--- src/rtl/vga_sprite_pkg.sv ---
// Shared types, reset tables and palette for the VGA sprite scheduler.
// Sprites are 40x40 squares bounced around the 640x480 active area.
package vga_sprite_pkg;

    typedef enum logic [1:0] {
        S_IDLE,
        S_STEP,
        S_DONE
    } state_t;

    typedef struct packed {
        logic [9:0] x;
        logic [9:0] y;
        logic       dir_x;
        logic       dir_y;
    } sprite_t;

    localparam logic [23:0] PAL_WHITE = 24'hFFFFFF;
    localparam logic [23:0] PAL_RED   = 24'hFF0000;
    localparam logic [23:0] PAL_GREEN = 24'h00FF00;
    localparam logic [23:0] PAL_BLUE  = 24'h0000FF;

    function automatic sprite_t init_sprite(input int i);
        sprite_t s;
        s.x     = 10'(40 + 140 * i);
        s.y     = 10'(40 + 90 * i);
        s.dir_x = i[0];
        s.dir_y = i[1];
        return s;
    endfunction

    function automatic logic [23:0] palette(input int i);
        logic [23:0] c;
        case (i)
            0:       c = PAL_WHITE;
            1:       c = PAL_RED;
            2:       c = PAL_GREEN;
            default: c = PAL_BLUE;
        endcase
        return c;
    endfunction

endpackage

--- src/rtl/vga_sprite_scheduler_axis_step.sv ---
// One-axis bounce step: advance pos by step toward dir, clamping at 0 / limit.
// Reaching an edge (including landing exactly on it) reverses the direction.
module sprite_axis_step (
    input  logic [9:0] pos,
    input  logic       dir,
    input  logic [2:0] step,
    input  logic [9:0] limit,
    output logic [9:0] next_pos,
    output logic       next_dir
);

    logic [10:0] sum;

    assign sum = {1'b0, pos} + {8'b0, step};

    always_comb begin
        next_pos = pos;
        next_dir = dir;
        if (dir) begin
            if (sum >= {1'b0, limit}) begin
                next_pos = limit;
                next_dir = 1'b0;
            end else begin
                next_pos = sum[9:0];
            end
        end else begin
            if ({1'b0, pos} <= {8'b0, step}) begin
                next_pos = '0;
                next_dir = 1'b1;
            end else begin
                next_pos = pos - {7'b0, step};
            end
        end
    end

endmodule

--- src/rtl/vga_sprite_scheduler.sv ---
// Frame-synchronous sprite mover: steps up to four squares once per update
// at vertical blanking and resolves per-pixel hits into a priority colour.
module vga_sprite_scheduler
    import vga_sprite_pkg::*;
#(
    parameter int NUM_OBJ   = 4,
    parameter int OBJ_SIZE  = 40,
    parameter int H_ACTIVE  = 640,
    parameter int V_ACTIVE  = 480,
    parameter int FRAME_DIV = 1
) (
    input  logic               clock,
    input  logic               reset,
    input  logic               enable,
    input  logic [9:0]         pixel_X_pos,
    input  logic [9:0]         pixel_Y_pos,
    input  logic               pause,
    input  logic [1:0]         speed,
    output logic [NUM_OBJ-1:0] object_on,
    output logic [7:0]         VGA_red,
    output logic [7:0]         VGA_green,
    output logic [7:0]         VGA_blue,
    output logic               update_busy,
    output logic [7:0]         frame_count
);

    localparam logic [1:0] LAST_IDX = 2'(NUM_OBJ - 1);
    localparam logic [7:0] DIV_LAST = 8'(FRAME_DIV - 1);
    localparam logic [9:0] LIM_X    = 10'(H_ACTIVE - OBJ_SIZE);
    localparam logic [9:0] LIM_Y    = 10'(V_ACTIVE - OBJ_SIZE);

    state_t      state, state_nx;
    sprite_t     spr [NUM_OBJ];
    logic [1:0]  idx;
    logic [2:0]  step_r;
    logic [7:0]  divider;
    logic        vblank_pulse;
    logic        start;
    logic [9:0]  nx_x, nx_y;
    logic        nd_x, nd_y;
    logic [3:0]  hits;
    logic [23:0] rgb;

    assign vblank_pulse = enable && pixel_Y_pos == 10'(V_ACTIVE)
                          && pixel_X_pos == 10'd0;
    assign start        = vblank_pulse && divider == DIV_LAST && !pause;
    assign update_busy  = state != S_IDLE;

    sprite_axis_step u_step_x (
        .pos      (spr[idx].x),
        .dir      (spr[idx].dir_x),
        .step     (step_r),
        .limit    (LIM_X),
        .next_pos (nx_x),
        .next_dir (nd_x)
    );

    sprite_axis_step u_step_y (
        .pos      (spr[idx].y),
        .dir      (spr[idx].dir_y),
        .step     (step_r),
        .limit    (LIM_Y),
        .next_pos (nx_y),
        .next_dir (nd_y)
    );

    always_comb begin
        state_nx = state;
        unique case (state)
            S_IDLE:  if (start) state_nx = S_STEP;
            S_STEP:  if (idx == LAST_IDX) state_nx = S_DONE;
            S_DONE:  state_nx = S_IDLE;
            default: state_nx = S_IDLE;
        endcase
    end

    always_ff @(posedge clock or posedge reset) begin
        if (reset) begin
            state       <= S_IDLE;
            idx         <= '0;
            step_r      <= '0;
            divider     <= '0;
            frame_count <= '0;
            for (int i = 0; i < NUM_OBJ; i++) spr[i] <= init_sprite(i);
        end else begin
            state <= state_nx;
            if (vblank_pulse)
                divider <= (divider == DIV_LAST) ? 8'd0 : divider + 8'd1;
            unique case (state)
                S_IDLE: if (start) begin
                    idx    <= '0;
                    step_r <= {1'b0, speed} + 3'd1;
                end
                S_STEP: begin
                    spr[idx].x     <= nx_x;
                    spr[idx].y     <= nx_y;
                    spr[idx].dir_x <= nd_x;
                    spr[idx].dir_y <= nd_y;
                    if (idx != LAST_IDX) idx <= idx + 2'd1;
                end
                S_DONE: frame_count <= frame_count + 8'd1;
                default: ;
            endcase
        end
    end

    // Unused slots stay dark so the colour mux can always scan four entries.
    for (genvar i = 0; i < 4; i++) begin : g_hit
        if (i < NUM_OBJ) begin : g_on
            assign hits[i] =
                {1'b0, pixel_X_pos} >= {1'b0, spr[i].x} &&
                {1'b0, pixel_X_pos} <  {1'b0, spr[i].x} + 11'(OBJ_SIZE) &&
                {1'b0, pixel_Y_pos} >= {1'b0, spr[i].y} &&
                {1'b0, pixel_Y_pos} <  {1'b0, spr[i].y} + 11'(OBJ_SIZE);
        end else begin : g_off
            assign hits[i] = 1'b0;
        end
    end

    always_comb begin
        rgb = 24'h000000;
        for (int i = 3; i >= 0; i--)
            if (hits[i]) rgb = palette(i);
    end

    assign object_on = hits[NUM_OBJ-1:0];
    assign VGA_red   = rgb[23:16];
    assign VGA_green = rgb[15:8];
    assign VGA_blue  = rgb[7:0];

endmodule

--- config.mk ---
export PLATFORM = asap7
export DESIGN_NAME = vga_sprite_scheduler
export DESIGN_NICKNAME = d
export VERILOG_FILES = /design/src/rtl/vga_sprite_pkg.sv /design/src/rtl/vga_sprite_scheduler_axis_step.sv /design/src/rtl/vga_sprite_scheduler.sv
export SDC_FILE = /design/constraint.sdc
export NUM_CORES = 1
export LEC_CHECK = 0
export BUFFER_PORTS_ARGS = -buffer_cell BUFx2_ASAP7_75t_R
export CAP_MARGIN = 20
export CELL_PAD_IN_SITES_DETAIL_PLACEMENT = 1
export CELL_PAD_IN_SITES_GLOBAL_PLACEMENT = 1
export CORE_ASPECT_RATIO = 1.25
export CORE_UTILIZATION = 40
export CORNER = BC
export CTS_BUF_LIST = BUFx8_ASAP7_75t_R BUFx16f_ASAP7_75t_R
export CTS_CLUSTER_DIAMETER = 8
export CTS_CLUSTER_SIZE = 8
export DETAILED_ROUTE_END_ITERATION = 10
export GPL_TIMING_DRIVEN = 0
export PLACE_DENSITY_LB_ADDON = 0.1
export SYNTH_ARGS = -nofsm -noshare
export SYNTH_HDL_FRONTEND = slang
export SYNTH_SLANG_ARGS = --single-unit
--- constraint.sdc ---
# times in ps, capacitances in fF
create_clock -name clock -period 740 [get_ports clock]
set_clock_uncertainty 20 [all_clocks]
set_input_delay 37 -clock clock [delete_from_list [all_inputs] [get_ports clock]]
set_output_delay 37 -clock clock [all_outputs]
set_load 1 [all_outputs]
--- asap7_excerpts/config.mk ---
# Some lines of asap7/config.mk
# The design's config.mk overrides what is set with ?=.
export DONT_USE_CELLS          = *x1p*_ASAP7* *xp*_ASAP7*
export DONT_USE_CELLS          += SDF* ICG*
export IO_PLACER_H             ?= M4
export IO_PLACER_V             ?= M5
export PLACE_DENSITY ?= 0.60
export MIN_ROUTING_LAYER       ?= M2
export MIN_CLK_ROUTING_LAYER   ?= M4
export MAX_ROUTING_LAYER       ?= M7
--- asap7_excerpts/tech.lef ---
# Some lines of asap7/lef/asap7_tech_1x_201209.lef
LAYER M1
  TYPE ROUTING ;
  DIRECTION VERTICAL ;
  PITCH 0.036 ;
  WIDTH 0.018 ;
END M1
LAYER M2
  TYPE ROUTING ;
  DIRECTION HORIZONTAL ;
  WIDTH 0.018 ;
  PITCH 0.045 0.036 ;
END M2
LAYER M3
  TYPE ROUTING ;
  DIRECTION VERTICAL ;
  PITCH 0.036 ;
  WIDTH 0.018 ;
END M3
LAYER M4
  TYPE ROUTING ;
  DIRECTION HORIZONTAL ;
  PITCH 0.048 ;
  WIDTH 0.024 ;
END M4
LAYER M5
  TYPE ROUTING ;
  DIRECTION VERTICAL ;
  PITCH 0.048 ;
  WIDTH 0.024 ;
END M5
LAYER M6
  TYPE ROUTING ;
  DIRECTION HORIZONTAL ;
  PITCH 0.064 ;
  WIDTH 0.032 ;
END M6
LAYER M7
  TYPE ROUTING ;
  DIRECTION VERTICAL ;
  PITCH 0.064 ;
  WIDTH 0.032 ;
  TYPE ROUTING ;
  DIRECTION VERTICAL ;
END M7
# Some lines of asap7/lef/asap7sc7p5t_28_R_1x_220121a.lef
SITE asap7sc7p5t
  CLASS CORE ;
  SIZE 0.054 BY 0.270 ;
END asap7sc7p5t
--- asap7_excerpts/setRC.tcl ---
# Some lines of asap7/setRC.tcl
# Resistance in kohm and capacitance in fF, per um of wire. Final timing uses extracted values instead.
set_layer_rc -layer M2 -resistance 4.62311E-02 -capacitance 1.84542E-01
set_layer_rc -layer M3 -resistance 3.63251E-02 -capacitance 1.53955E-01
set_layer_rc -layer M4 -resistance 2.03083E-02 -capacitance 1.89434E-01
set_layer_rc -layer M5 -resistance 1.93005E-02 -capacitance 1.71593E-01
set_layer_rc -layer M6 -resistance 1.18619E-02 -capacitance 1.76146E-01
set_layer_rc -layer M7 -resistance 1.25311E-02 -capacitance 1.47030E-01
set_wire_rc -signal -resistance 3.23151E-02 -capacitance 1.73323E-01
set_wire_rc -clock -resistance 5.13971E-02 -capacitance 1.44549E-01
--- asap7_excerpts/cells.lib ---
/* An excerpt, not the whole library; the values are those that the flow read. It holds, for a
   selection of cell families, the type with the most instances after synthesis of the first run.
   Some cells of the worst setup path after synthesis of the first run are included. Some of that
   path's arcs have their delay table, with only the index points near the path's slews and loads.
   All files have the units and conditions of the first. Other cells, attributes and tables are
   omitted. */
/* asap7/lib/NLDM/asap7sc7p5t_AO_RVT_FF_nldm_211120.lib.gz */
library (asap7sc7p5t_AO_RVT_FF_nldm_211120) {
  delay_model : table_lookup;
  capacitive_load_unit (1,ff);
  leakage_power_unit : "1pW";
  time_unit : "1ps";
  voltage_unit : "1V";
  input_threshold_pct_fall : 50;
  input_threshold_pct_rise : 50;
  nom_temperature : 0;
  nom_voltage : 0.77;
  output_threshold_pct_fall : 50;
  output_threshold_pct_rise : 50;
  slew_lower_threshold_pct_fall : 10;
  slew_lower_threshold_pct_rise : 10;
  slew_upper_threshold_pct_fall : 90;
  slew_upper_threshold_pct_rise : 90;
  operating_conditions (PVT_0P77V_0C) {
    process : 1;
    temperature : 0;
    voltage : 0.77;
  }
  lu_table_template (delay_template_7x7_x1) {
    variable_1 : input_net_transition;
    variable_2 : total_output_net_capacitance;
  }
  cell (AO21x1_ASAP7_75t_R) {
    area : 0.08748;
    leakage_power () {
      value : 82.0151;
    }
    pin (Y) {
      direction : output;
      function : "(A1 * A2) + (B)";
    }
    pin (A1) {
      direction : input;
      capacitance : 0.620008;
      rise_capacitance : 0.620008;
      fall_capacitance : 0.611597;
    }
    pin (A2) {
      direction : input;
      capacitance : 0.634173;
      rise_capacitance : 0.634173;
      fall_capacitance : 0.634001;
    }
    pin (B) {
      direction : input;
      capacitance : 0.634463;
      rise_capacitance : 0.626818;
      fall_capacitance : 0.634463;
    }
  }
  cell (AOI211x1_ASAP7_75t_R) {
    area : 0.17496;
    pin (Y) {
      direction : output;
      function : "(!A1 * !B * !C) + (!A2 * !B * !C)";
      timing () {
        related_pin : "A2";
        timing_sense : negative_unate;
        timing_type : combinational;
        cell_rise (delay_template_7x7_x1) {
          index_1 ("5, 10");
          index_2 ("0.72, 1.44");
          values ( \
            "9.44511, 12.2701", \
            "10.3902, 13.2441" \
          );
        }
      }
    }
    pin (A1) {
      direction : input;
      capacitance : 0.91577;
      rise_capacitance : 0.9071;
      fall_capacitance : 0.91577;
    }
    pin (A2) {
      direction : input;
      capacitance : 0.997;
      rise_capacitance : 0.981187;
      fall_capacitance : 0.997;
    }
    pin (B) {
      direction : input;
      capacitance : 0.975073;
      rise_capacitance : 0.958762;
      fall_capacitance : 0.975073;
    }
    pin (C) {
      direction : input;
      capacitance : 1.05968;
      rise_capacitance : 1.05968;
      fall_capacitance : 1.05803;
    }
  }
}
/* asap7/lib/NLDM/asap7sc7p5t_INVBUF_RVT_FF_nldm_220122.lib.gz */
library (asap7sc7p5t_INVBUF_RVT_FF_nldm_211120) {
  lu_table_template (delay_template_7x7_x1) {
    variable_1 : input_net_transition;
    variable_2 : total_output_net_capacitance;
  }
  cell (BUFx2_ASAP7_75t_R) {
    area : 0.0729;
    pin (Y) {
      direction : output;
      function : "A";
      timing () {
        related_pin : "A";
        timing_sense : positive_unate;
        timing_type : combinational;
        cell_rise (delay_template_7x7_x1) {
          index_1 ("5, 10, 20");
          index_2 ("2.88, 5.76, 11.52");
          values ( \
            "15.1458, 19.2469, 27.0069", \
            "16.6819, 20.7855, 28.5441", \
            "19.4002, 23.4934, 31.2509" \
          );
        }
      }
    }
    pin (A) {
      direction : input;
      capacitance : 0.577042;
      rise_capacitance : 0.577042;
      fall_capacitance : 0.576706;
    }
  }
  cell (INVx1_ASAP7_75t_R) {
    area : 0.04374;
    leakage_power () {
      value : 32.6162;
    }
    pin (Y) {
      direction : output;
      function : "!A";
      timing () {
        related_pin : "A";
        timing_sense : negative_unate;
        timing_type : combinational;
        cell_fall (delay_template_7x7_x1) {
          index_1 ("10, 20, 40, 80");
          index_2 ("0.72, 1.44, 2.88");
          values ( \
            "5.91043, 7.93671, 11.3697", \
            "7.4414, 10.1602, 14.3589", \
            "9.35102, 13.0167, 18.6943", \
            "11.6061, 16.525, 24.021" \
          );
        }
      }
    }
    pin (A) {
      direction : input;
      capacitance : 0.683716;
      rise_capacitance : 0.683678;
      fall_capacitance : 0.683716;
    }
  }
}
/* asap7/lib/NLDM/asap7sc7p5t_OA_RVT_FF_nldm_211120.lib.gz */
library (asap7sc7p5t_OA_RVT_FF_nldm_211120) {
  lu_table_template (delay_template_7x7_x1) {
    variable_1 : input_net_transition;
    variable_2 : total_output_net_capacitance;
  }
  cell (OA21x2_ASAP7_75t_R) {
    area : 0.10206;
    pin (Y) {
      direction : output;
      function : "(A1 * B) + (A2 * B)";
      timing () {
        related_pin : "A2";
        timing_sense : positive_unate;
        timing_type : combinational;
        cell_rise (delay_template_7x7_x1) {
          index_1 ("5, 10, 20, 40");
          index_2 ("1.44, 2.88");
          values ( \
            "15.2143, 17.7537", \
            "16.5926, 19.1316", \
            "19.3188, 21.8512", \
            "23.0486, 25.6471" \
          );
        }
      }
    }
    pin (A1) {
      direction : input;
      capacitance : 0.618357;
      rise_capacitance : 0.61012;
      fall_capacitance : 0.618357;
    }
    pin (A2) {
      direction : input;
      capacitance : 0.64849;
      rise_capacitance : 0.64849;
      fall_capacitance : 0.648421;
    }
    pin (B) {
      direction : input;
      capacitance : 0.636321;
      rise_capacitance : 0.636321;
      fall_capacitance : 0.629252;
    }
  }
}
/* asap7/lib/NLDM/asap7sc7p5t_SIMPLE_RVT_FF_nldm_211120.lib.gz */
library (asap7sc7p5t_SIMPLE_RVT_FF_nldm_250407) {
  lu_table_template (delay_template_7x7) {
    variable_1 : input_net_transition;
    variable_2 : total_output_net_capacitance;
  }
  cell (AND2x2_ASAP7_75t_R) {
    area : 0.08748;
    pin (Y) {
      direction : output;
      function : "(A * B)";
      timing () {
        related_pin : "B";
        timing_sense : positive_unate;
        timing_type : combinational;
        cell_fall (delay_template_7x7) {
          index_1 ("5, 10, 20");
          index_2 ("1.44, 2.88");
          values ( \
            "13.9294, 16.1726", \
            "15.5715, 17.8149", \
            "18.7696, 20.9977" \
          );
        }
      }
    }
    pin (A) {
      direction : input;
      capacitance : 0.565527;
      rise_capacitance : 0.565527;
      fall_capacitance : 0.554236;
    }
    pin (B) {
      direction : input;
      capacitance : 0.577011;
      rise_capacitance : 0.576139;
      fall_capacitance : 0.577011;
    }
  }
}
/* asap7/lib/NLDM/asap7sc7p5t_SEQ_RVT_FF_nldm_220123.lib */
library (asap7sc7p5t_SEQ_RVT_FF_nldm_220123) {
  lu_table_template (delay_template_7x7) {
    variable_1 : input_net_transition;
    variable_2 : total_output_net_capacitance;
  }
  cell (DFFASRHQNx1_ASAP7_75t_R) {
    area : 0.37908;
    leakage_power () {
      value : 190.671;
    }
    pin (QN) {
      direction : output;
      function : "IQN";
      timing () {
        related_pin : "CLK";
        timing_sense : non_unate;
        timing_type : rising_edge;
        cell_rise (delay_template_7x7) {
          index_1 ("5, 10, 20");
          index_2 ("1.44, 2.88, 5.76, 11.52");
          values ( \
            "40.4758, 46.3054, 55.9834, 72.4464", \
            "42.001, 47.8334, 57.5094, 74.0094", \
            "44.7092, 50.5411, 60.2201, 76.7139" \
          );
        }
      }
    }
    pin (CLK) {
      direction : input;
      capacitance : 0.503152;
      rise_capacitance : 0.503152;
      fall_capacitance : 0.502958;
    }
    pin (D) {
      direction : input;
      capacitance : 0.623429;
      rise_capacitance : 0.623429;
      fall_capacitance : 0.620511;
    }
    pin (RESETN) {
      direction : input;
      capacitance : 0.802909;
      rise_capacitance : 0.802909;
      fall_capacitance : 0.800303;
    }
    pin (SETN) {
      direction : input;
      capacitance : 1.16446;
      rise_capacitance : 1.16211;
      fall_capacitance : 1.16446;
    }
    ff (IQN,IQNN) {
      clear : "!SETN";
      clocked_on : "CLK";
      next_state : "!D";
      preset : "!RESETN";
    }
  }
}
Word level (Yosys, flattened, before mapping)
Cells that the tools add are included.

word-level totals
  register bits after elaboration = 111
  input bits = 26
  word-level logic and storage cells = 132
  output and inout bits = 37

cells by class
  muxes and demuxes = 38
  bitwise logic cells = 1
  equal/unequal tests = 8
  magnitude comparators = 22
  reductions and logical operators = 26
  add/sub/neg operators = 16

operators by type and width
  cell                                                                 number
  bitwise mux 88 bit                                                   4
  demux 22 bit (select 2 bit)                                          4
  adder 10 x 6 -> 11 bit, second input constant                        8
  < comparator 10 x 11 -> 1 bit                                        8
  greater-or-equal comparator 10 bit                                   8
  2-to-1 mux 24 bit                                                    3
  2-to-1 mux 22 bit                                                    3
  2-to-1 mux 10 bit                                                    6
  binary-select mux 22 bit (select 2 bit)                              1
  adder 10 x 3 -> 11 bit                                               2
  <= comparator 10 x 3 -> 1 bit                                        2
  subtractor 10 x 3 -> 10 bit                                          2
  logical AND 1 bit                                                    17
  adder 8 x 1 -> 8 bit, second input constant                          2
  2-to-1 mux 8 bit                                                     2
  2-to-1 mux 12 bit                                                    1
  greater-or-equal comparator 11 x 10 -> 1 bit, second input constant  1
  greater-or-equal comparator 11 x 9 -> 1 bit, second input constant   1
  == test 10 x 9 -> 1 bit, second input constant                       1
  zero test 10 bit                                                     1
  2-to-1 mux 2 bit                                                     5
  zero test 8 bit                                                      1
  != test 2 bit, second input constant                                 4
  one-hot mux 2 bit (2 select lines)                                   2
  other kinds (13)                                                     22

Logic depth before layout (Yosys ltp)
Gate-level depths: netlist of the first run.

  word-level depth = 12
  gate-level depth with buffers = 19
  mapped depth without buffers = 15

Cells and area by module
From an unflattened synthesis of the first run, not the netlist that was laid out.

second synthesis, totals
  cell total of the unflattened synthesis = 1375
  area total of the unflattened synthesis = 169.011 um2

by module, submodules not included
  module                cells each  area each (um2)  times used  sequential area each (um2)
  vga_sprite_scheduler  1079        136.381          1           42.078
  sprite_axis_step      148         16.315           2           0.000

Worst setup path after synthesis of the first run
No wires, ideal clock.

  path kind = register -> register
  from = register idx[0]
  to = register spr[85] (netlist name)
  stages on the path, launching flop included = 18
  required time = 705.3 ps
  buffers on the path = 2
  arrival time = 357.0 ps
  clock period less this slack = 391.7 ps
  library setup time = 14.7 ps
  setup slack = 348.3 ps
  cells stage by stage = DFFASRHQNx1 INVx1 BUFx2 OA211x2 AO21x1 AND2x2 FAx1 INVx1 FAx1 INVx1 OR3x1 AO21x1 AOI211x1 OA21x2 BUFx2 AO32x1 OA21x2 AO21x1

on the way
  longest elaborated chain between the ends = 12

ends and longest elaborated chain
  element                                       RTL line                                                source
  start, declared                               vga_sprite_scheduler.sv:34                              logic [1:0] idx;
  start signal, assigned                        vga_sprite_scheduler.sv:99                              if (idx != LAST_IDX) idx <= idx + 2'd1;
  inverter 2 -> 3 bit (not written as such) *   n/a
  binary-select mux 22 bit (select 2 bit)       vga_sprite_scheduler.sv:50, vga_sprite_scheduler.sv:51
  2-to-1 mux 22 bit (2 in a row)                n/a
  adder 10 x 3 -> 11 bit                        vga_sprite_scheduler_axis_step.sv:14                    assign sum = {1'b0, pos} + {8'b0, step};
  greater-or-equal comparator 11 x 10 -> 1 bit  vga_sprite_scheduler_axis_step.sv:20                    if (sum >= {1'b0, limit}) begin
  2-to-1 mux 10 bit                             vga_sprite_scheduler_axis_step.sv:20
  2-to-1 mux 10 bit                             vga_sprite_scheduler_axis_step.sv:19                    if (dir) begin
  bitwise mux 88 bit                            vga_sprite_scheduler.sv:95                              spr[idx].x <= nx_x;
  bitwise mux 88 bit                            vga_sprite_scheduler.sv:96                              spr[idx].y <= nx_y;
  bitwise mux 88 bit                            vga_sprite_scheduler.sv:97                              spr[idx].dir_x <= nd_x;
  bitwise mux 88 bit *                          vga_sprite_scheduler.sv:98                              spr[idx].dir_y <= nd_y;
  end, declared                                 vga_sprite_scheduler.sv:33                              sprite_t spr [NUM_OBJ];

Every way passes the cells marked *; elsewhere a longest branch is shown, timed or not. The select of a mux whose other input is x is not followed.
A chain may end at the register's enable or synchronous reset.

Worst setup path in the final report of the first run
Ends and elaborated chain as after synthesis.

Cells and area after synthesis of the first run, for the excerpt's cell types
instances and area
  cell                           number  area (um2)
  AO21x1                         112     9.798
  DFFASRHQNx1                    111     42.078
  INVx1                          110     4.811
  OA21x2                         103     10.512
  BUFx2                          97      7.071
  AND2x2                         65      5.686
  AOI211x1                       3       0.525
  types not in the excerpt (42)  646     73.556
  all cells                      1247    154.038

Cell delays on the worst setup path before layout of the first run
No wires, ideal clock.

start of the path
  path kind = register -> register
  launch clock arrival = 0.0 ps

arc by arc
  cell         arc      edges       input slew (ps)  fanout  load capacitance (fF)  cell delay (ps)  output arrival (ps)
  DFFASRHQNx1  CLK->QN  rise->rise  0.0              10      4.84                   51.4             51.4
  INVx1        A->Y     rise->fall  38.6             6       2.77                   18.0             69.3
  BUFx2        A->Y     fall->fall  22.2             10      4.87                   23.6             92.9
  OA211x2      C->Y     fall->fall  15.5             1       0.63                   28.8             121.7
  AO21x1       B->Y     fall->fall  9.2              3       2.07                   19.8             141.5
  AND2x2       B->Y     fall->fall  13.7             1       1.65                   17.1             158.6
  FAx1         CI->CON  fall->rise  7.9              1       0.68                   14.1             172.7
  INVx1        A->Y     rise->fall  27.9             1       1.65                   12.0             184.7
  FAx1         CI->CON  fall->rise  14.6             3       1.90                   22.7             207.3
  INVx1        A->Y     rise->fall  41.5             2       1.21                   11.9             219.3
  OR3x1        A->Y     fall->fall  14.9             1       0.63                   20.3             239.6
  AO21x1       A2->Y    fall->fall  8.2              1       1.00                   15.2             254.8
  AOI211x1     A2->Y    fall->rise  8.6              2       1.22                   12.1             266.9
  OA21x2       A2->Y    rise->rise  20.9             2       1.06                   18.8             285.7
  BUFx2        A->Y     rise->rise  7.9              10      5.61                   19.9             305.7
  AO32x1       B2->Y    rise->rise  19.5             1       0.65                   19.0             324.7
  OA21x2       A2->Y    rise->rise  9.7              4       2.49                   18.4             343.0
  AO21x1       A2->Y    rise->rise  12.1             1       0.62                   13.9             357.0

at the end point
  arrival time = 357.0 ps
  required time = 705.3 ps
  setup slack = 348.3 ps

==> results of run 1 <==
-- logic make-up after synthesis --
| family | synth area share [%] |
|---|---|
| other | 0.0284 |
| buffers and inverters | 8.94 |
| adders and majority gates | 2.72 |
| AOI/OAI and AO/OA | 32.5 |
| and+or+nand+nor | 24.4 |
| xor gates and xnor gates | 4.06 |
| DFF | 27.3 |
-- final cells by class --
class | count | area share, %
Buffer | 108 | 5.16
Clock buffer | 9 | 0.921
Clock inverter | 6 | 0.435
Inverter | 112 | 2.91
Multi-Input combinational cell | 915 | 57.4
Sequential cell | 111 | 24.6
Tap cell | 160 | 2.73
Tie cell | 111 | 2.84
Timing Repair Buffer | 64 | 3.02
-- per-layer routing --
layer	part of all wire (%)	vias to the layer above	wire length, um
M7	0	-	0
M6	0	0	0
M5	1.1	0	47
M4	6.0	31	262
M3	53	523	2310
M2	40	7274	1770
M1	-	4618	-
-- flip-flops by register name, indices dropped and copies added, names as in the netlist --
| signal | flops |
|---|---|
| divider | 8 |
| spr | 88 |
| step_r | 3 |
| frame_count | 8 |
| state | 2 |
| idx | 2 |
-- cells in the final DEF, fill, tap and decap left out, types with 5 or more instances in the layout --
| master | synthesis | routed |
|---|---|---|
| AO221x1 | 15 | 15 |
| MAJx2 | 21 | 21 |
| NAND2x1 | 108 | 108 |
| OA31x2 | 9 | 9 |
| BUFx8 | 0 | 9 |
| AO22x1 | 24 | 24 |
| AND2x2 | 65 | 65 |
| AO21x1 | 112 | 112 |
| TIEHIx1 | 1 | 111 |
| AND3x1 | 30 | 30 |
| AO32x1 | 8 | 8 |
| AOI221x1 | 8 | 8 |
| OR3x1 | 52 | 52 |
| OR2x2 | 56 | 56 |
| OA211x2 | 59 | 59 |
| DFFASRHQNx1 | 111 | 111 |
| XOR2x2 | 13 | 13 |
| OA22x2 | 12 | 12 |
| XNOR2x2 | 26 | 26 |
| NOR2x1 | 55 | 55 |
| INVx3 | 1 | 5 |
| OAI22x1 | 7 | 7 |
| OR4x1 | 24 | 24 |
| AO31x2 | 5 | 5 |
| OA21x2 | 103 | 103 |
| FAx1 | 7 | 7 |
| AOI21x1 | 13 | 13 |
| BUFx2 | 97 | 159 |
| AND4x1 | 13 | 13 |
| INVx1 | 110 | 109 |
| AOI22x1 | 7 | 7 |
| OAI21x1 | 32 | 32 |
| OA222x2 | 5 | 5 |
-- power by group through the flow --
stage	logic [mW]	registers (mW)	clock network (mW)
global route	0.0577	0.127	0.153
finish	0.0546	0.127	0.146
detailed placement	0.0540	0.131	0
global placement	0.0521	0.132	0
CTS	0.0546	0.127	0.148
floorplan	0.0428	0.131	0
-- through the flow --
step           hold WS [ps]  utilization, %  instances
2_1_floorplan          22.4               -       1357
3_3_place_gp           27.6            44.4       1574
3_5_place_dp           28.3            44.5       1576
4_1_cts                2.29            45.3       1596
5_1_grt                2.36            45.3       1596
6_report               3.13            45.3       1596
-- tightest hold or removal path, cell delays in order --
cell and delay, ps:
BUFx2 10, BUFx2 14, AND3x1 11, INVx1 6
OAI21x1 5
-- worst paths after layout --
check	start	end	cells after the start
hold / removal	speed[0]	step_r[2]	5
setup / recovery	idx[0]	spr[85]	17
max in group asynchronous	reset	spr[27]	6
hold reg to reg	spr[23]	spr[23]	2
min in group asynchronous	reset	spr[16]	4
setup reg to reg	idx[0]	spr[85]	17
==> out/qor.txt, run 1 <==
Seq/Total Area, Yosys = 27.3%
Dpl ws = 276 ps
CTS tree = done
P per Cell Area = 1920 nW/um^2
Peak supply drop = 0.00110 V
Synth Flop Type = DFFASRHQNx1
Design Power = 0.328 mW
Residual DRC = 0
Synth area leader = DFFASRHQNx1
Die Area = 468 sq um
Routed vias/inst = 7.80
Leak Pwr = 111 nW
First-pass DRT Iterations = 4
Asr flop ratio synth = 100%
Initial DRC count = 292
Post-DRT Antenna Nets = 0
Chip height = 23.9 um
Filler Cell Count = 2586
M4 usage = 1.24%
CP Capture Type = flip-flop
Comb pwr share = 16.6%
Global-route wire length before repair = 6.55 mm
Period utilisation layout = 64.1%
Initial Utilization = 40.8%
Hold Violations, Final = 0
# Post-CTS Setup Buffers = 0
H-tree depth = 3
Vias in the first global route = 11400
Fmax = 2110 MHz
Clock transition at path regs = 18 ps
Post-route cell area = 171 sq um
Layout cell share with drive strength beyond 1 = 40.1%
Reg power frac = 38.8%
Pin count of the biggest net entering global routing = 47
Internal Power = 0.209 mW
Critical path arrival = 486 ps
Register bit count reported by yosys = 111
Yosys top cell area share = 27.3%
CTS sink cnt = 111
Most common cell in the netlist = AO21x1
Register area = 42.1 sq um
Clk network pwr share = 44.6%
Slew headroom = 73.1%
RSZ-0062 raised after global routing = no
Rows = 80
Ant diodes = 0
Post-synth top cells = AO21x1 (112), DFFASRHQNx1 (111), INVx1 (110)
CTS resizes = 0
Worst Setup Start Kind = flip-flop
Worst-Skew Late Latency = 46 ps
Setup_tns = 0 ps
GR Util M2 = 26.4%
Number of synthesis warnings = 1
Mean Syn Cell Area = 0.124 sq um
GRT Residual Overflow = 0
Area Overhead vs Synth = 11.0%
Root Buffer = BUFx8
Core ar. = 378 sq um
Cell Area, Synth = 154 sq um
R2R setup slack = 266 ps
Gp weighted congestion = 0.602
CP cell instances = INVx1 -> BUFx2 -> OA211x2 -> AO21x1 -> AND2x2 -> FAx1 -> INVx1 -> FAx1 -> INVx1 -> OR3x1 -> AO21x1 -> AOI211x1 -> OA21x2 -> BUFx2 -> AO32x1 -> OA21x2 -> AO21x1
Sw Share = 36.2%
I/O Buffers = 57
P_sw = 0.119 mW
Clock Tree Buf Depth = 2
Final slew viol count = 0
Status = complete, no violations
Max Cap Viol = 0
M3 Track Usage GR = 24.5%
Grt peak-use layer = M2
Synth unique cells = 49
Dpl cell area = 168 sq um
Worst-Margin Slew = 86.0 ps
Fin nets = 1465
Worst Path Required = 751 ps
Crit path max fanout = 10
Post-CTS Hold Buffers = 5
Top cells by area, synth = DFFASRHQNx1 (27%), OA21x2 (6.8%), AO21x1 (6.4%), NAND2x1 (6.1%), BUFx2 (4.6%)
Die width = 19.6 um
Number of buffers created by CTS = 9
Top delay family on crit path = compound AO/OA/AOI/OAI gates
Buffers plus inverters on the worst setup path = 5
Routed wire length = 4.39 mm
CP max stage cell = DFFASRHQNx1
Drt wl/cell = 2.75 um
Crit Path Category = flip-flop to flip-flop
Max incr delay on CP = 72 ps
Total Routing Usage GR = 11.2%
Min Tclk post-route = 474 ps
Fin worst setup slack = 266 ps
Worst min path class = input pin to flip-flop
HPWL Detailed = 3.43 mm
Final Setup Violations = 0
Io pins = 63
Multi-input logic area = 98.2 sq um
Vias = 12400
Cells after synthesis = 1247
No activity file was read; power rests on OpenSTA's default activity.
==> inputs of run 2 (changes only) <==
==> constraint.sdc (replaced) <==
# times in ps, capacitances in fF
create_clock -name clock -period 385 [get_ports clock]
set_clock_uncertainty 20 [all_clocks]
set_input_delay 19.25 -clock clock [delete_from_list [all_inputs] [get_ports clock]]
set_output_delay 19.25 -clock clock [all_outputs]
set_load 1 [all_outputs]
==> out/qor.txt, run 2 (synthesized netlist as in run 1, its figures left out) <==
Vias = 12900 (+3.4%)
Top reg by flops = spr
CP Capture Type = flip-flop
Hold Violations, Final = 0 (unchanged)
Leak Pwr = 120 nW (+8.2%)
Fin worst setup slack = -29.8 ps (-296 ps)
Layout cell share with drive strength beyond 1 = 43.0% (+2.8 points)
Most frequent cells in the layout = BUFx2 (114), DFFASRHQNx1 (111), TIEHIx1 (111)
Slew headroom = 69.8% (-3.4 points)
Clock Tree Buf Depth = 2 (unchanged)
Gp weighted congestion = 0.603 (+0.12%)
M4 routed WL = 259 um (-1.1%)
Initial Utilization = 40.8% (unchanged)
Violated checks = negative setup slack
Root Buffer = BUFx8
Post-route cell area = 177 sq um (+3.5%)
Worst Setup Start Kind = flip-flop
Setup_tns = -875 ps (-875 ps)
WL M2 = 1.83 mm (+3.3%)
Worst min path class = input pin to flip-flop
Largest registers = spr x88, divider x8, frame_count x8
R2R setup slack = -30 ps (-296 ps)
Routed vias/inst = 7.84 (+0.47%)
Min-Delay Startpoint = speed[0]
Period utilisation layout = 108% (+44 points)
Fmax = 2410 MHz (+14%)
GRT Residual Overflow = 0 (unchanged)
Reg2reg start = idx[0]
Rows = 80 (unchanged)
Post-DRT Antenna Nets = 0 (unchanged)
Final slew viol count = 0 (unchanged)
Peak supply drop = 0.00203 V (+84%)
Global-route wire length before repair = 6.69 mm (+2.1%)
Worst-Margin Slew = 96.7 ps (+10.8 ps)
I/O Buffers = 57 (unchanged)
WHS Endpoint = step_r[0]
Crit Path Category = flip-flop to flip-flop
Pin count of the biggest net entering global routing = 49 (+4.3%)
Crit path max fanout = 10 (unchanged)
H-tree depth = 3 (unchanged)
Die width = 19.6 um (unchanged)
Worst-Skew Late Latency = 47 ps (about the same)
CTS tree = done
RSZ-0062 raised after global routing = yes
Max reg flops = 88 (unchanged)
Vias in the first global route = 11600 (+2.3%)
Die Area = 468 sq um (unchanged)
Ant diodes = 0 (unchanged)
Core ar. = 378 sq um (unchanged)
M3 WL = 2.37 mm (+2.4%)
Worst flop-to-flop path endpoint = spr[61]
Drt wl/cell = 2.75 um (about the same)
Chip height = 23.9 um (unchanged)
Reg2Reg Depth = 17 (unchanged)
First-pass DRT Iterations = 4 (unchanged)
Commonest non-fill, non-tap cell in the layout = BUFx2
Critical path arrival = 427 ps (-59 ps)
Worst hold path depth = 6 (+1)
Non-filler instance count after layout = 1643 (+2.9%)
Max Cap Viol = 0 (unchanged)
Dpl cell area = 168 sq um (about the same)
Fin nets = 1511 (+3.1%)
Residual DRC = 0 (unchanged)
DP Cell Count = 1576 (unchanged)
Status = finished with violations
Total Routing Usage GR = 11.4% (+0.28 points)
Clock transition at path regs = 17 ps (about the same)
Number of buffers created by CTS = 9 (unchanged)
Initial DRC count = 309 (+5.8%)
P per Cell Area = 3650 nW/um^2 (+90%)
Area Overhead vs Synth = 14.9%
Min Tclk post-route = 415 ps (-59.5 ps)
Io pins = 63 (unchanged)
Final Setup Violations = 54 (+54)
Filler Cell Count = 2649 (+2.4%)
Worst Path Required = 397 ps (-354 ps)
HPWL Detailed = 3.45 mm (+0.57%)
Routed wire length = 4.52 mm (+3.0%)
CTS sink cnt = 111 (unchanged)
## run 2: cell count changes in the layout (fill, tap and decap cells not counted), sizes merged
cell,delta
INV,+1
CKINVDC,-1
BUF,+47
## run 2: how the worst max path moves through the flow
stage | cells after the start | to | from | slack, ps
floorplan | 15 | spr[64] | idx[1] | 0.2
CTS | 19 | spr[17] | idx[1] | -29
detailed placement | 17 | spr[85] | idx[0] | -64
global placement | 2 | spr[73] | reset | -88
global route | 19 | spr[61] | idx[1] | -42
finish | 17 | spr[61] | idx[0] | -30
## run 2: area by class of cell
cell class / count / area (sq um) / area share, %
multi-input combinational: 915 / 98.9 / 55.9
sequential: 111 / 42.1 / 23.8
timing repair buffer: 110 / 9.64 / 5.45
buffer: 108 / 9.55 / 5.40
inverter: 112 / 5.02 / 2.83
tie: 111 / 4.86 / 2.74
tap: 160 / 4.67 / 2.64
clock buffer: 10 / 1.75 / 0.989
clock inverter: 6 / 0.525 / 0.297
## run 2: power by group
part / leakage [nW] / internal, mW / switching [mW]
logic: 106 / 0.0420 / 0.0652
clock network: 1.91 / 0.128 / 0.166
registers: 11.3 / 0.245 / 0.000000412
total: 120 / 0.414 / 0.231
## run 2: metal layers
metal / share of wire (%) / vias up / global-route usage, %
M3: 52 / 573 / 24.9
M5: 1.6 / 0 / 2.00
M6: 0 / 0 / 0
M2: 40 / 7542 / 26.9
M1: - / 4710 / -
M7: 0 / - / 0
M4: 5.7 / 48 / 1.41
## run 2: critical path: stages (launching register included)
cell,delay [ps]
DFFASRHQNx1,44
BUFx3,20
BUFx2,27
BUFx3,27
AO21x2,25
AND2x4,15
FAx1,15
INVx1,13
FAx1,27
INVx1,15
OR3x1,22
AO21x1,15
AOI211x1,13
OA21x2,22
BUFx6f,14
BUFx6f,13
AO32x1,27
AO21x1,17
## run 2: through the flow
step,total power [mW],util [%],setup WS [ps],hold slack (ps)
after floorplan,0.335,-,0.220,4.70
after global placement,0.353,44.4,-87.6,19.5
after detailed placement,0.356,44.6,-64.0,15.1
after CTS,0.649,46.2,-28.7,3.12
after global routing,0.666,46.8,-41.6,2.35
final,0.646,46.8,-29.8,4.12
## run 2: what timing repair did
action,in CTS,in global routing
pin swaps,24,14
setup buffers,20,18
gates cloned,0,0
setup endpoints to repair,71,86
gates resized for setup,47,31
hold buffers,13,0
hold endpoints to repair,38,0
==> inputs of run 3 (changes only) <==
--- a/config.mk
+++ b/config.mk
@@ -17,6 +17,7 @@
 export CTS_CLUSTER_SIZE = 8
 export DETAILED_ROUTE_END_ITERATION = 10
 export GPL_TIMING_DRIVEN = 0
+export HOLD_SLACK_MARGIN = 6.0
 export PLACE_DENSITY_LB_ADDON = 0.1
 export SYNTH_ARGS = -nofsm -noshare
 export SYNTH_HDL_FRONTEND = slang
==> constraint.sdc (replaced) <==
# times in ps, capacitances in fF
create_clock -name clock -period 500 [get_ports clock]
set_clock_uncertainty 20 [all_clocks]
set_input_delay 25 -clock clock [delete_from_list [all_inputs] [get_ports clock]]
set_output_delay 25 -clock clock [all_outputs]
set_load 1 [all_outputs]
==> out/qor.txt, run 3 (synthesized netlist as in run 1, its figures left out) <==
GRT Residual Overflow = 0 (unchanged)
Post-route cell area = 172 sq um (-3.0%)
H-tree depth = 3 (unchanged)
Fin nets = 1473 (-2.5%)
Crit Path Category = flip-flop to flip-flop
Dpl ws = 36.0 ps (+99.9 ps)
Grt peak-use layer = M2
Design Power = 0.486 mW (-25%)
Clock Tree Buf Depth = 2 (unchanged)
HPWL Detailed = 3.43 mm (-0.56%)
Buffers plus inverters on the worst setup path = 5 (-2)
Non-filler instance count after layout = 1604 (-2.4%)
Total Routing Usage GR = 11.2% (-0.22 points)
Ant diodes = 0 (unchanged)
Min Hold Slack = 11.0 ps (+6.90 ps)
Crit path max fanout = 10 (unchanged)
WL M2 = 1.78 mm (-2.7%)
Period utilisation layout = 94.7% (-13 points)
Residual DRC = 0 (unchanged)
Status = complete, no violations
Rows = 80 (unchanged)
P per Cell Area = 2830 nW/um^2 (-22%)
Vias in the first global route = 11400 (-1.9%)
M3 WL = 2.33 mm (-1.6%)
Fmax = 2110 MHz (-12%)
First-pass DRT Iterations = 4 (unchanged)
M4 routed WL = 268 um (+3.5%)
Global-route wire length before repair = 6.58 mm (-1.6%)
Critical path arrival = 485 ps (+58 ps)
Die width = 19.6 um (unchanged)
Setup_tns = 0 ps (+875 ps)
CTS tree = done
M3 Track Usage GR = 24.7% (-0.25 points)
Initial Utilization = 40.8% (unchanged)
Chip height = 23.9 um (unchanged)
Vias = 12500 (-2.6%)
Leak Pwr = 111 nW (-7.2%)
CTS sink cnt = 111 (unchanged)
Post-DRT Antenna Nets = 0 (unchanged)
Fin util = 45.4% (-1.4 points)
Number of buffers created by CTS = 9 (unchanged)
Drt wl/cell = 2.75 um (+0.12%)
Layout cell share with drive strength beyond 1 = 40.4% (-2.5 points)
Io pins = 63 (unchanged)
CTS resizes = 0 (-100%)
Worst-Margin Slew = 81.2 ps (-15.5 ps)
Core ar. = 378 sq um (unchanged)
RSZ-0062 raised after global routing = no
Area Overhead vs Synth = 11.4%
Commonest non-fill, non-tap cell in the layout = BUFx2
Largest registers = spr x88, divider x8, frame_count x8
Routed vias/inst = 7.82 (-0.24%)
Top reg by flops = spr
Max reg flops = 88 (unchanged)
Dpl cell area = 168 sq um (about the same)
Worst-Skew Late Latency = 46 ps (about the same)
Final Setup Violations = 0 (-100%)
GR Util M2 = 26.5% (-0.45 points)
Root Buffer = BUFx8
CP cell instances = INVx1 -> BUFx2 -> OA211x2 -> AO21x1 -> FAx1 -> INVx1 -> FAx1 -> INVx1 -> OR3x1 -> AO21x1 -> AOI211x1 -> OA21x2 -> BUFx2 -> AO32x1 -> OA21x2 -> AO21x1
Slew headroom = 74.6% (+4.9 points)
Min Tclk post-route = 474 ps (+58.8 ps)
Worst Setup Start Kind = flip-flop
Gp weighted congestion = 0.602 (-0.12%)
I/O Buffers = 57 (unchanged)
Routed wire length = 4.42 mm (-2.3%)
CP max stage cell = DFFASRHQNx1
Most frequent cells in the layout = BUFx2 (167), AO21x1 (112), DFFASRHQNx1 (111), TIEHIx1 (111), INVx1 (109)
Hold Violations, Final = 0 (unchanged)
Fin worst setup slack = 26.4 ps (+56.2 ps)
Max incr delay on CP = 71 ps (+28 ps)
Filler Cell Count = 2593 (-2.1%)
Worst min path class = input pin to flip-flop
Die Area = 468 sq um (unchanged)
Worst Path Required = 511 ps (+114 ps)
Clock transition at path regs = 18 ps (about the same)
CP Capture Type = flip-flop
Final slew viol count = 0 (unchanged)
Pin count of the biggest net entering global routing = 47 (-4.1%)
Top delay family on crit path = compound AO/OA/AOI/OAI gates
DP Cell Count = 1576 (unchanged)
Initial DRC count = 318 (+2.9%)
Max Cap Viol = 0 (unchanged)
Peak supply drop = 0.00162 V (-20%)
M4 usage = 1.23% (-0.18 points)
-- run 3: changes by cell type in the layout (fill, tap and decap cells not counted), sizes merged --
| cell | previous run | this run |
|---|---|---|
| BUF | 228 | 189 |
| CKINVDC | 0 | 1 |
| INV | 118 | 117 |
-- run 3: worst register-to-register path, stage delays in order (launching register included) --
cell and delay (ps):
DFFASRHQNx1 71, INVx1 31, BUFx2 32, OA211x2 39
AO21x1 31, FAx1 27, INVx1 13, FAx1 28
INVx1 15, OR3x1 22, AO21x1 16, AOI211x1 13
OA21x2 21, BUFx2 22, AO32x1 21, OA21x2 20
AO21x1 17
-- run 3: layout make-up --
type / instances / area [sq um] / share of cell area [%]
multi-input combinational: 915 / 98.2 / 57.2
sequential: 111 / 42.1 / 24.5
buffer: 108 / 8.82 / 5.14
timing repair buffer: 72 / 5.74 / 3.35
inverter: 112 / 4.97 / 2.90
tie: 111 / 4.86 / 2.83
tap: 160 / 4.67 / 2.72
clock buffer: 9 / 1.57 / 0.918
clock inverter: 6 / 0.744 / 0.433
-- run 3: timing repair --
| item | CTS | global route |
|---|---|---|
| setup buffers | 0 | 0 |
| hold buffers | 13 | 0 |
| hold endpoints to repair | 37 | 0 |
-- run 3: routing by layer --
metal	up-vias	part of all wire, %
M1	4635	-
M2	7338	40
M3	535	53
M4	29	6.1
M5	0	1.1
M6	0	0
M7	-	0
-- run 3: path summary, 6_finish.rpt --
path | depth (start not counted) | from | slack (ps) | endpoint
worst min-delay path | 6 | speed[0] | 11 | step_r[0]
max in group asynchronous | 8 | reset | 334 | spr[27]
worst min register to register | 2 | spr[23] | 29 | spr[23]
min in group asynchronous | 6 | reset | 17 | spr[58]
worst max register to register | 16 | idx[0] | 26 | spr[85]
worst max-delay path | 16 | idx[0] | 26 | spr[85]
-- run 3: where the power goes --
part           internal [mW]  switching, mW  total (mW)  leakage (nW)
combinational         0.0318         0.0500      0.0819          97.9
sequential             0.188    0.000000330       0.188          11.3
clock                 0.0901          0.126       0.216          1.77
